**src/rtl/gpu_pixel_arbiter.sv**
```systemverilog
// Round-robin arbiter that merges the four draw engines' pixel streams into one
// small FIFO feeding the memory controller's pixel-write port, with flush ordering.

`ifndef WIDTH_BITS
`define WIDTH_BITS 10
`endif
`ifndef HEIGHT_BITS
`define HEIGHT_BITS 9
`endif
`ifndef CHANNEL_BITS
`define CHANNEL_BITS 8
`endif

module gpu_pixel_arbiter #(
  parameter int N_REQ  = 4,
  parameter int X_BITS = `WIDTH_BITS,
  parameter int Y_BITS = `HEIGHT_BITS,
  parameter int C_BITS = `CHANNEL_BITS,
  parameter int DEPTH  = 4
) (
  input  logic                      clk,
  input  logic                      n_rst,
  input  logic [N_REQ-1:0]          req_valid_i,
  input  logic [N_REQ*X_BITS-1:0]   req_x_i,
  input  logic [N_REQ*Y_BITS-1:0]   req_y_i,
  input  logic [N_REQ*3*C_BITS-1:0] req_rgb_i,
  output logic [N_REQ-1:0]          req_ready_o,
  output logic                      pix_valid_o,
  output logic [X_BITS-1:0]         pix_x_o,
  output logic [Y_BITS-1:0]         pix_y_o,
  output logic [3*C_BITS-1:0]       pix_rgb_o,
  input  logic                      mem_ready_i,
  input  logic                      flush_req_i,
  output logic                      flush_o,
  output logic                      busy_o,
  output logic [1:0]                dbg_state_o
);

  // Handshakes: a transfer happens on a rising edge where valid and ready are
  // both high; ready never depends on the same port's data, valid never waits on ready.

  localparam int PTR_W = (DEPTH > 1) ? $clog2(DEPTH) : 1;
  localparam int CNT_W = PTR_W + 1;
  localparam int IDX_W = (N_REQ > 1) ? $clog2(N_REQ) : 1;
  localparam int PIX_W = X_BITS + Y_BITS + 3 * C_BITS;
  localparam logic [CNT_W-1:0] FULL_CNT = CNT_W'(DEPTH);

  typedef enum logic [1:0] {
    IDLE  = 2'd0,
    DRAIN = 2'd1,
    PULSE = 2'd2
  } flush_state_e;

  flush_state_e      state_q, state_d;
  logic [IDX_W-1:0]  rr_q, rr_d;
  logic [PTR_W-1:0]  wr_ptr_q, rd_ptr_q;
  logic [CNT_W-1:0]  count_q, count_d;
  logic              busy_q;
  logic [PIX_W-1:0]  mem_q [DEPTH];

  logic              grant_ok;
  logic              gnt_found;
  logic [IDX_W-1:0]  gnt_idx;
  logic [IDX_W-1:0]  cand;
  logic              push;
  logic              pop;
  logic [PIX_W-1:0]  push_data;

  // Reset gates the grant so no engine sees ready while the block is held in reset.
  assign grant_ok = n_rst && (count_q != FULL_CNT) && (state_q == IDLE);

  always_comb begin
    gnt_found = 1'b0;
    gnt_idx   = '0;
    cand      = '0;
    for (int off = 0; off < N_REQ; off++) begin
      cand = IDX_W'((int'(rr_q) + off) % N_REQ);
      if (!gnt_found && req_valid_i[cand]) begin
        gnt_found = 1'b1;
        gnt_idx   = cand;
      end
    end
  end

  assign push = grant_ok && gnt_found;
  assign pop  = (count_q != '0) && mem_ready_i;

  always_comb begin
    req_ready_o = '0;
    if (push) begin
      req_ready_o[gnt_idx] = 1'b1;
    end
  end

  assign push_data = {req_x_i[int'(gnt_idx)*X_BITS +: X_BITS],
                      req_y_i[int'(gnt_idx)*Y_BITS +: Y_BITS],
                      req_rgb_i[int'(gnt_idx)*3*C_BITS +: 3*C_BITS]};

  always_comb begin
    rr_d = rr_q;
    if (push) begin
      rr_d = (gnt_idx == IDX_W'(N_REQ - 1)) ? '0 : gnt_idx + 1'b1;
    end
  end

  always_comb begin
    count_d = count_q;
    case ({push, pop})
      2'b10:   count_d = count_q + 1'b1;
      2'b01:   count_d = count_q - 1'b1;
      default: count_d = count_q;
    endcase
  end

  always_ff @(posedge clk or negedge n_rst) begin
    if (!n_rst) begin
      rr_q     <= '0;
      wr_ptr_q <= '0;
      rd_ptr_q <= '0;
      count_q  <= '0;
      for (int i = 0; i < DEPTH; i++) begin
        mem_q[i] <= '0;
      end
    end else begin
      rr_q    <= rr_d;
      count_q <= count_d;
      if (push) begin
        mem_q[wr_ptr_q] <= push_data;
        wr_ptr_q        <= wr_ptr_q + 1'b1;
      end
      if (pop) begin
        rd_ptr_q <= rd_ptr_q + 1'b1;
      end
    end
  end

  assign pix_valid_o = (count_q != '0);
  assign {pix_x_o, pix_y_o, pix_rgb_o} = mem_q[rd_ptr_q];

  // Flush waits in DRAIN until every accepted pixel has left the FIFO.
  always_comb begin
    state_d = state_q;
    flush_o = 1'b0;
    case (state_q)
      IDLE: begin
        if (flush_req_i) begin
          state_d = DRAIN;
        end
      end
      DRAIN: begin
        if (count_q == '0) begin
          state_d = PULSE;
        end
      end
      PULSE: begin
        flush_o = 1'b1;
        state_d = IDLE;
      end
      default: state_d = IDLE;
    endcase
  end

  always_ff @(posedge clk or negedge n_rst) begin
    if (!n_rst) begin
      state_q <= IDLE;
      busy_q  <= 1'b0;
    end else begin
      state_q <= state_d;
      busy_q  <= (count_d != '0) || (state_d != IDLE);
    end
  end

  assign busy_o      = busy_q;
  assign dbg_state_o = state_q;

endmodule
```
**config.mk**
```make
export PLATFORM = ihp-sg13g2
export DESIGN_NAME = gpu_pixel_arbiter
export DESIGN_NICKNAME = d
export VERILOG_FILES = /design/src/rtl/gpu_pixel_arbiter.sv
export SDC_FILE = /design/constraint.sdc
export NUM_CORES = 1
export LEC_CHECK = 0
export ABC_AREA = 1
export BUFFER_PORTS_ARGS = -buffer_cell sg13g2_buf_2
export CORE_MARGIN = 25
export CORE_UTILIZATION = 52
export DETAILED_ROUTE_END_ITERATION = 6
export PLACE_DENSITY_LB_ADDON = 0.15
export SLEW_MARGIN = 20
export SYNTH_ARGS = -nofsm -noshare
export SYNTH_HDL_FRONTEND = slang
export SYNTH_SLANG_ARGS = --single-unit
```
**constraint.sdc**
```tcl
create_clock -name clk -period 2.4 [get_ports clk]
set_clock_uncertainty 0.15 [all_clocks]
set_input_delay 0.72 -clock clk [delete_from_list [all_inputs] [get_ports clk]]
set_output_delay 0.72 -clock clk [all_outputs]
set_load 0.02 [all_outputs]
```
==> results of run 1 <==
==> stage by stage <==
stage / setup WS, ns / util (%) / cell area, um2 / hold slack, ns / setup TNS [ns]
after floorplan: -0.0735 / - / 21500 / 0.131 / -0.136
after global placement: -0.0629 / 60.0 / 24400 / 0.145 / -1.52
final: -0.0610 / 65.6 / 26600 / 0.155 / -0.116
after detailed placement: -0.146 / 60.0 / 24400 / 0.150 / -6.47
after global routing: -0.121 / 65.6 / 26600 / 0.196 / -1.51
after CTS: -0.0294 / 64.6 / 26200 / 0.158 / -0.0503
==> worst paths after layout <==
path / depth (start not counted) / end / slack (ns)
setup / recovery: 12 / req_ready_o[3] / -0.06
hold / removal: 1 / wr_ptr_q[0] / 0.15
setup reg to reg: 23 / mem_q[140] / 0.15
hold reg to reg: 1 / wr_ptr_q[0] / 0.15
max in group asynchronous: 6 / mem_q[62] / 0.52
min in group asynchronous: 2 / mem_q[168] / 0.54
==> layout make-up <==
type / instances / area (um2)
Timing Repair Buffer: 479 / 4750
Clock buffer: 49 / 1500
Fill cell: 2057 / 14000
Multi-Input combinational cell: 1085 / 11100
Inverter: 21 / 163
Clock inverter: 8 / 43.5
Sequential cell: 184 / 9020
==> critical path: cells and delay by family <==
kind	cells	cell delay [ns]
buffers and inverters	4	0.37
and+or+nand+nor	8	0.50
==> state kept, by name, indices dropped and copies added, names as in the netlist <==
| register | count |
|---|---|
| dbg_state_o | 2 |
| wr_ptr_q | 2 |
| rr_q | 2 |
| rd_ptr_q | 2 |
| count_q | 3 |
| mem_q | 172 |
| busy_o | 1 |
==> cells by family (layout without fill, tap and decap cells) <==
family / Yosys count / in the layout
simple gates: 940 / 940
flops: 184 / 184
compound gates: 136 / 136
buf+inv: 119 / 557
xor+xnor: 8 / 8
mux: 1 / 1
==> per-layer routing <==
metal	GRT usage (%)	wire, um	vias to the layer above
Metal3	17.3	23700	208
Metal2	26.0	27400	4939
Metal4	0.0532	1250	4
Metal1	-	-	5596
Metal5	0	51	-
==> layout by cell type (no fill, tap or decap), types with 8 or more instances in the layout <==
master / n
a21oi_1: 88
a22oi_1: 43
buf_1: 153
buf_16: 21
buf_2: 276
buf_4: 17
buf_8: 61
dfrbpq_1: 183
inv_1: 19
inv_2: 8
nand2_1: 162
nand2_2: 135
nand2b_1: 174
nand3_1: 97
nor2_1: 8
nor2_2: 13
nor2b_1: 53
nor2b_2: 121
nor3_1: 69
nor3_2: 105
==> repair_timing <==
item | CTS | global route
endpoints found under the setup margin | 9 | 206
pin swaps | 13 | 26
gates resized for setup | 20 | 57
setup buffers | 20 | 13
==> summary.txt, run 1 <==
Timing
  – RSZ-0062 raised after global routing: true
  – Relative slew slack: 90.0%
  – Fmax: 406 MHz
  – Post-route setup slack: -0.0610 ns
  – Tcrit/Tclk final: 103%
  – Fin. Hold Viols: 0
  – Min Clock Period, post-route: 2.46 ns
  – # setup viols final: 3
  – Slew Viols, Final: 0
  – Max-fanout violation count: 1
  – Slew @ Worst Pin: 0.251 ns

Outcome
  – Status: finished with violations
  – Failing checks: fanout limit, setup timing

Logic synthesis
  – Mux cell area share after synthesis: 0.0847%
  – Syn_area_per_cell: 15.4 um2
  – Post-synthesis compound-gate area fraction: 6.11%
  – Synth area leaders: dfrbpq_1 (42%), nand2b_1 (7.4%), nor2b_2 (7.2%)
  – Syn nets: 1568
  – Synth unique cells: 27
  – Largest family of logic cells by synthesized area: simple AND/OR/NAND/NOR gates
  – Seq cells post-synth: 184
  – Ys flop type: dfrbpq_1
  – Area leader, netlist: dfrbpq_1
  – XOR/XNOR Fraction of Synth Area: 0.542%
  – Simple logic cell fraction of the synthesized area: 44.3%
  – Top cell type's share of synthesized area: 42.1%
  – Synthesized area: 21400 um2
  – Sequential area share after synthesis: 42.1%
  – Commonest cells post-synth: dfrbpq_1 (184), nand2_1 (174), nand2b_1 (174)
  – Count leader, synth: dfrbpq_1
  – Cell count after synthesis: 1388
  – Ys Warns: 1

Global routing
  – Vias in the first global route: 11200
  – Global-route wire length before repair: 79700 um
  – GRT Total Usage: 10.6%
  – Largest net degree at the start of global routing: 17
  – Initial antenna violation count: 0
  – Grt ovf: 0

Clocking
  – Clk sinks: 184
  – Clock Root Buffer: buf_8
  – Hold buffer count at CTS: 0
  – Num CTS Buffers: 49
  – Worst-skew pair later-pin latency: 0.38 ns
  – # H-tree levels: 5
  – Worst-path clk slew: 0.03 ns
  – Worst-case clock buffer depth: 3
  – TritonCTS clock tree: built

Run
  – Max Cap Violations: 0

Final layout
  – Fin cells: 1826
  – Diode count: 0
  – Synthesis-to-finish area growth: 24.2%
  – Layout Nets: 2000
  – Share of cells above drive strength 1: 41.6%

Setup path
  – WP data required: 1.53 ns
  – RR Startpoint: rr_q[0]
  – CP max FO: 4
  – Crit end category: primary output
  – Crit path top cell by count: nand2_2
  – Critical Path Max Stage Delay: 0.13 ns
  – Worst setup startpoint: req_valid_i[3]
  – Critical Path AT: 1.59 ns
  – Worst-path cell chain: buf_16, nand2_2, nand2_2, buf_2, nor2_2, nor2_2, nand2_2, nand3_1, nand2_2, buf_2, nor3_2, buf_2
  – WS Path Type: input pin to primary output
  – Crit path max-delay cell type: buf_2
  – CP Launch Type: input pin

Placed design
  – Post-DP HPWL: 41200 um
  – Gpl congestion: 0.565
  – Placed Cells: 1740
  – Port bufs: 231

Routing
  – Avg WL per Cell: 28.7 um
  – Vias per inst: 5.89
  – Via count of the routed design: 10700
  – Overall routed net length: 52400 um
  – DRT antenna net count: 0
  – Drt first pass iters: 5
  – Drt drc: 0
  – Starting DRT DRC Count: 611

Floorplanning
  – Starting Density: 52.8%
  – N_taps: 0
  – IO Pins: 232
  – Die Span X: 253 um
  – Core area: 40600 um2
  – Die Height: 253 um
  – Row cnt: 53
  – Die area: 64000 um2

Worst hold path
  – Worst hold path type: flop to flop
  – Worst Hold Launch: wr_ptr_q[0]
Power of run 1 is left out: the tool's default activity adds up to more than one toggle a clock period on the data nets, which glitch-free logic cannot reach.
==> run 2, diff against run 1 <==
--- a/config.mk
+++ b/config.mk
@@ -7,10 +7,12 @@
 export LEC_CHECK = 0
 export ABC_AREA = 1
 export BUFFER_PORTS_ARGS = -buffer_cell sg13g2_buf_2
+export CORE_ASPECT_RATIO = 1.75
 export CORE_MARGIN = 25
-export CORE_UTILIZATION = 52
+export CORE_UTILIZATION = 35
 export DETAILED_ROUTE_END_ITERATION = 6
 export PLACE_DENSITY_LB_ADDON = 0.15
+export SETUP_SLACK_MARGIN = 0.5
 export SLEW_MARGIN = 20
 export SYNTH_ARGS = -nofsm -noshare
 export SYNTH_HDL_FRONTEND = slang
==> run 2 against run 1 <==
  * The run still ends with fanout limit, setup timing unresolved
  * Clock-buffer cell count unchanged
  * Core utilization down 14 points
  * Hold slack better by 0.016 ns
  * Critical endpoint is now rr_q[1]
  * Highest routed layer is now Metal4
==> summary.txt, run 2 (synthesized netlist as in run 1, its figures left out) <==
Outcome
  – Status: finished with violations
  – Failing checks: fanout limit, setup timing

Timing
  – Slew @ Worst Pin: 0.254 ns
  – Fmax: 372 MHz
  – Tcrit/Tclk final: 112%
  – # setup viols final: 5
  – Slew Viols, Final: 0
  – Relative slew slack: 89.9%
  – Post-route setup slack: -0.290 ns
  – Min Clock Period, post-route: 2.69 ns
  – Fin. Hold Viols: 0
  – Max-fanout violation count: 1
  – RSZ-0062 raised after global routing: true

Setup path
  – CP Depth: 27
  – Crit path top cell by count: buf_1
  – Worst Path Buf+Inv: 18
  – Reg2reg path depth: 28
  – CP Launch Type: input pin
  – WP data required: 2.43 ns
  – Worst setup startpoint: req_valid_i[2]
  – Critical Path AT: 2.72 ns
  – RR Endpoint: rr_q[1]
  – Critical Path Max Stage Delay: 0.18 ns
  – Crit end category: flop
  – CP max FO: 4
  – WS Path Type: input pin to flop
  – Crit path max-delay cell type: nand3_1
  – RR Startpoint: rr_q[0]
  – Critical Path End: rr_q[1]
  – Slack of the worst reg-to-reg path: -0.17 ns
  – Delay-heaviest family, CP: buffers and inverters

Clocking
  – # H-tree levels: 5
  – TritonCTS clock tree: built
  – Clk sinks: 184
  – Worst-skew pair later-pin latency: 0.30 ns
  – Num CTS Buffers: 49
  – Hold buffer count at CTS: 0
  – Worst-path clk slew: 0.02 ns
  – Worst-case clock buffer depth: 3
  – Clock Root Buffer: buf_16

Final layout
  – Max reg flops: 172
  – Diode count: 0
  – Layout Nets: 2069
  – Largest Register: mem_q
  – Commonest non-fill, non-tap cells in the layout: buf_2 (268), dfrbpq_1 (181), nand2_2 (177)
  – Synthesis-to-finish area growth: 46.7%
  – Share of cells above drive strength 1: 54.4%
  – Biggest regs: mem_q (172), count_q (3)
  – Most common cell after layout, fill and taps aside: buf_2

Placed design
  – DP Worst Slack: -0.207 ns
  – Gpl congestion: 0.547
  – Port bufs: 231
  – Post-DP HPWL: 45700 um

Worst hold path
  – Hold path cells: 1
  – Worst Hold Launch: wr_ptr_q[0]
  – Worst hold path type: flop to flop

Floorplanning
  – IO Pins: 232
  – Die Height: 377 um
  – Die Span X: 237 um
  – Core area: 60500 um2
  – Die area: 89500 um2
  – Starting Density: 35.4%
  – Row cnt: 86
  – N_taps: 0

Global routing
  – Grt ovf: 0
  – Global-route wire length before repair: 86200 um
  – GRT Total Usage: 8.60%
  – Largest net degree at the start of global routing: 17
  – Initial antenna violation count: 0
  – Vias in the first global route: 11500

Routing
  – Overall routed net length: 59500 um
  – Via count of the routed design: 10900
  – Starting DRT DRC Count: 499
  – Vias per inst: 5.74
  – Drt drc: 0
  – DRT antenna net count: 0
  – Avg WL per Cell: 31.4 um
  – Drt first pass iters: 4

Run
  – Max Cap Violations: 0
-- run 2: area by class of cell --
type                    count  area, um2
clock buffers              49       2220
repair buffers            548       7790
fillers                  3437      29100
inverters                  21        232
clock inverters             8       43.5
multi-input cells        1085      12100
flip-flops and latches    184       9020
-- run 2: stage by stage --
step | util, % | hold slack, ns | setup TNS (ns) | instances | instance area (um2)
6_report | 51.9 | 0.171 | -0.826 | 1895 | 31400
2_1_floorplan | - | 0.131 | -0.147 | 1388 | 22100
3_5_place_dp | 41.4 | 0.149 | -12.17 | 1742 | 25100
4_1_cts | 49.6 | 0.157 | -0.0785 | 1856 | 30000
5_1_grt | 51.9 | 0.180 | -1.02 | 1895 | 31400
3_3_place_gp | 41.4 | 0.149 | -11.30 | 1741 | 25100
-- run 2: worst min-delay path by stage --
stage	end	slack (ns)
after detailed placement	wr_ptr_q[0]	0.15
after floorplan	wr_ptr_q[0]	0.13
after global routing	wr_ptr_q[0]	0.18
final	wr_ptr_q[0]	0.17
after CTS	wr_ptr_q[0]	0.16
after global placement	wr_ptr_q[0]	0.15
-- run 2: repair_timing --
item,4_1_cts,5_1_grt
resized for setup,282,134
setup endpoints to repair,238,240
pin swaps,129,145
setup buffers,57,39
-- run 2: routing by layer --
layer	share of wire [%]	track usage, %	vias to the layer above	routed length (um)
Metal5	0	0	-	0
Metal4	1.5	0.144	0	905
Metal3	44	13.9	131	26200
Metal2	54	21.0	4988	32400
Metal1	-	-	5751	-
Power of run 2 is left out for the same reason.
==> run 3, diff against run 2 <==
--- a/config.mk
+++ b/config.mk
@@ -6,11 +6,13 @@
 export NUM_CORES = 1
 export LEC_CHECK = 0
 export ABC_AREA = 1
+export ABC_CLOCK_PERIOD_IN_PS = 3250
 export BUFFER_PORTS_ARGS = -buffer_cell sg13g2_buf_2
 export CORE_ASPECT_RATIO = 1.75
 export CORE_MARGIN = 25
 export CORE_UTILIZATION = 35
 export DETAILED_ROUTE_END_ITERATION = 6
+export GPL_TIMING_DRIVEN = 1
 export PLACE_DENSITY_LB_ADDON = 0.15
 export SETUP_SLACK_MARGIN = 0.5
 export SLEW_MARGIN = 20
==> constraint.sdc (replaced) <==
create_clock -name clk -period 3.25 [get_ports clk]
set_clock_uncertainty 0.15 [all_clocks]
set_input_delay 0.975 -clock clk [delete_from_list [all_inputs] [get_ports clk]]
set_output_delay 0.975 -clock clk [all_outputs]
set_load 0.02 [all_outputs]
==> run 3 against run 2 <==
  * The run ends with fanout limit unresolved
  * Non-clock buffer count down 87
  * Via count down 4.0%
  * Critical path type is now input pin to primary output
  * First-iteration DRC count decreased by 6.0%
  * Final cell count fell by 4.6%
  * Clock-buffer cell count is the same
  * Core utilization shrank 6.8 points
  * Worst setup slack improved by 0.55 ns
  * Sequential cell count unchanged
  * Largest cell class unchanged
  * Design area shrank 13%
==> summary.txt, run 3 (synthesized netlist as in run 1, its figures left out) <==
Outcome
  – Status: finished with violations
  – Failing checks: fanout limit

Routing
  – Drt drc: 0
  – Drt first pass iters: 5
  – Vias per inst: 5.77
  – Overall routed net length: 57500 um
  – Avg WL per Cell: 31.8 um
  – Starting DRT DRC Count: 469
  – Via count of the routed design: 10400
  – DRT antenna net count: 0

Global routing
  – Largest net degree at the start of global routing: 17
  – Grt ovf: 0
  – Initial antenna violation count: 0
  – Global-route wire length before repair: 83200 um
  – Vias in the first global route: 11100
  – GRT Total Usage: 8.34%

Run
  – Max Cap Violations: 0

Worst hold path
  – Worst Hold Launch: wr_ptr_q[0]
  – Hold endpoint: wr_ptr_q[0]
  – Hold path cells: 1
  – Worst hold path type: flop to flop

Placed design
  – Port bufs: 231
  – Post-DP HPWL: 45700 um
  – DP Worst Slack: 0.136 ns
  – Gpl congestion: 0.541

Timing
  – # setup viols final: 0
  – Min Clock Period, post-route: 2.99 ns
  – Slew @ Worst Pin: 0.379 ns
  – Tcrit/Tclk final: 92.1%
  – Fmax: 334 MHz
  – Fin. Hold Viols: 0
  – RSZ-0062 raised after global routing: true
  – Slew Viols, Final: 0
  – Max-fanout violation count: 1
  – Worst hold slack: 0.163 ns
  – Setup tns final: 0 ns
  – Relative slew slack: 84.9%
  – Post-route setup slack: 0.256 ns

Setup path
  – Critical Path AT: 1.87 ns
  – WS Path Type: input pin to primary output
  – RR Endpoint: mem_q[97]
  – CP Launch Type: input pin
  – Slack of the worst reg-to-reg path: 0.47 ns
  – Crit end category: primary output
  – RR Startpoint: rr_q[0]
  – CP max FO: 4
  – Reg2reg path depth: 24
  – WP data required: 2.12 ns

Clocking
  – Worst-case clock buffer depth: 3
  – Worst-path clk slew: 0.02 ns
  – # H-tree levels: 5
  – TritonCTS clock tree: built
  – Clock Root Buffer: buf_16
  – Num CTS Buffers: 49
  – Worst-skew pair later-pin latency: 0.30 ns
  – Clk sinks: 184

Final layout
  – Post-layout util: 45.1%
  – Commonest non-fill, non-tap cells in the layout: buf_2 (251), dfrbpq_1 (183), buf_1 (180)
  – Biggest regs: mem_q (172), count_q (3)
  – Share of cells above drive strength 1: 42.4%
  – Synthesis-to-finish area growth: 27.4%
  – Most common cell after layout, fill and taps aside: buf_2
  – Layout Nets: 1982
  – Largest Register: mem_q
  – Fillers: 3731
  – Diode count: 0
  – Max reg flops: 172

Floorplanning
  – Die Height: 377 um
  – Core area: 60500 um2
  – Die Span X: 237 um
  – Row cnt: 86
  – Starting Density: 35.4%
  – N_taps: 0
  – IO Pins: 232
  – Die area: 89500 um2
[run 3: timing repair]
| item | CTS | global route |
|---|---|---|
| hold buffers | 0 | 0 |
| setup buffers | 27 | 21 |
| gates resized for setup | 20 | 122 |
| pin swaps | 11 | 30 |
| setup endpoints to repair | 22 | 187 |
[run 3: through the flow]
step / std cells / instance area, um2
3_5_place_dp: 1703 / 23700
6_report: 1808 / 27300
4_1_cts: 1787 / 26300
3_3_place_gp: 1703 / 23700
2_1_floorplan: 1388 / 21500
5_1_grt: 1808 / 27300
[run 3: worst max-delay path by stage]
stage                          end      startpoint  slack (ns)  depth (start not counted)
detailed placement  req_ready_o[1]  req_valid_i[2]        0.14                         12
floorplan           req_ready_o[1]  req_valid_i[2]        0.27                         12
global route        req_ready_o[3]  req_valid_i[2]        0.19                         11
global placement    req_ready_o[1]  req_valid_i[2]        0.14                         12
finish              req_ready_o[3]  req_valid_i[2]        0.26                         11
CTS                 req_ready_o[3]  req_valid_i[2]        0.27                         12
[run 3: critical path, stage by stage]
cell and delay (ns):
buf_16 0.05, inv_8 0.02, nand2_2 0.03, nand2_2 0.08, o21ai_1 0.15, nor2_1 0.08, nand2_2 0.06, nand2_2 0.11
buf_8 0.11, nor3_2 0.08, buf_2 0.12
[run 3: layout make-up]
class | instances | area, um2 | share of cell area (%)
inverter | 21 | 174 | 0.638
clock buffer | 49 | 2220 | 8.14
timing repair buffer | 461 | 4360 | 16.0
clock inverter | 8 | 43.5 | 0.159
multi-input combinational | 1085 | 11500 | 42.1
sequential | 184 | 9020 | 33.0
[run 3: layer usage]
| metal | track usage, % | vias up | routed length, um |
|---|---|---|---|
| Metal3 | 13.6 | 104 | 26100 |
| Metal4 | 0.110 | 0 | 967 |
| Metal1 | - | 5564 | - |
| Metal5 | 0 | - | 0 |
| Metal2 | 20.2 | 4769 | 30500 |
Power of run 3 is left out for the same reason.
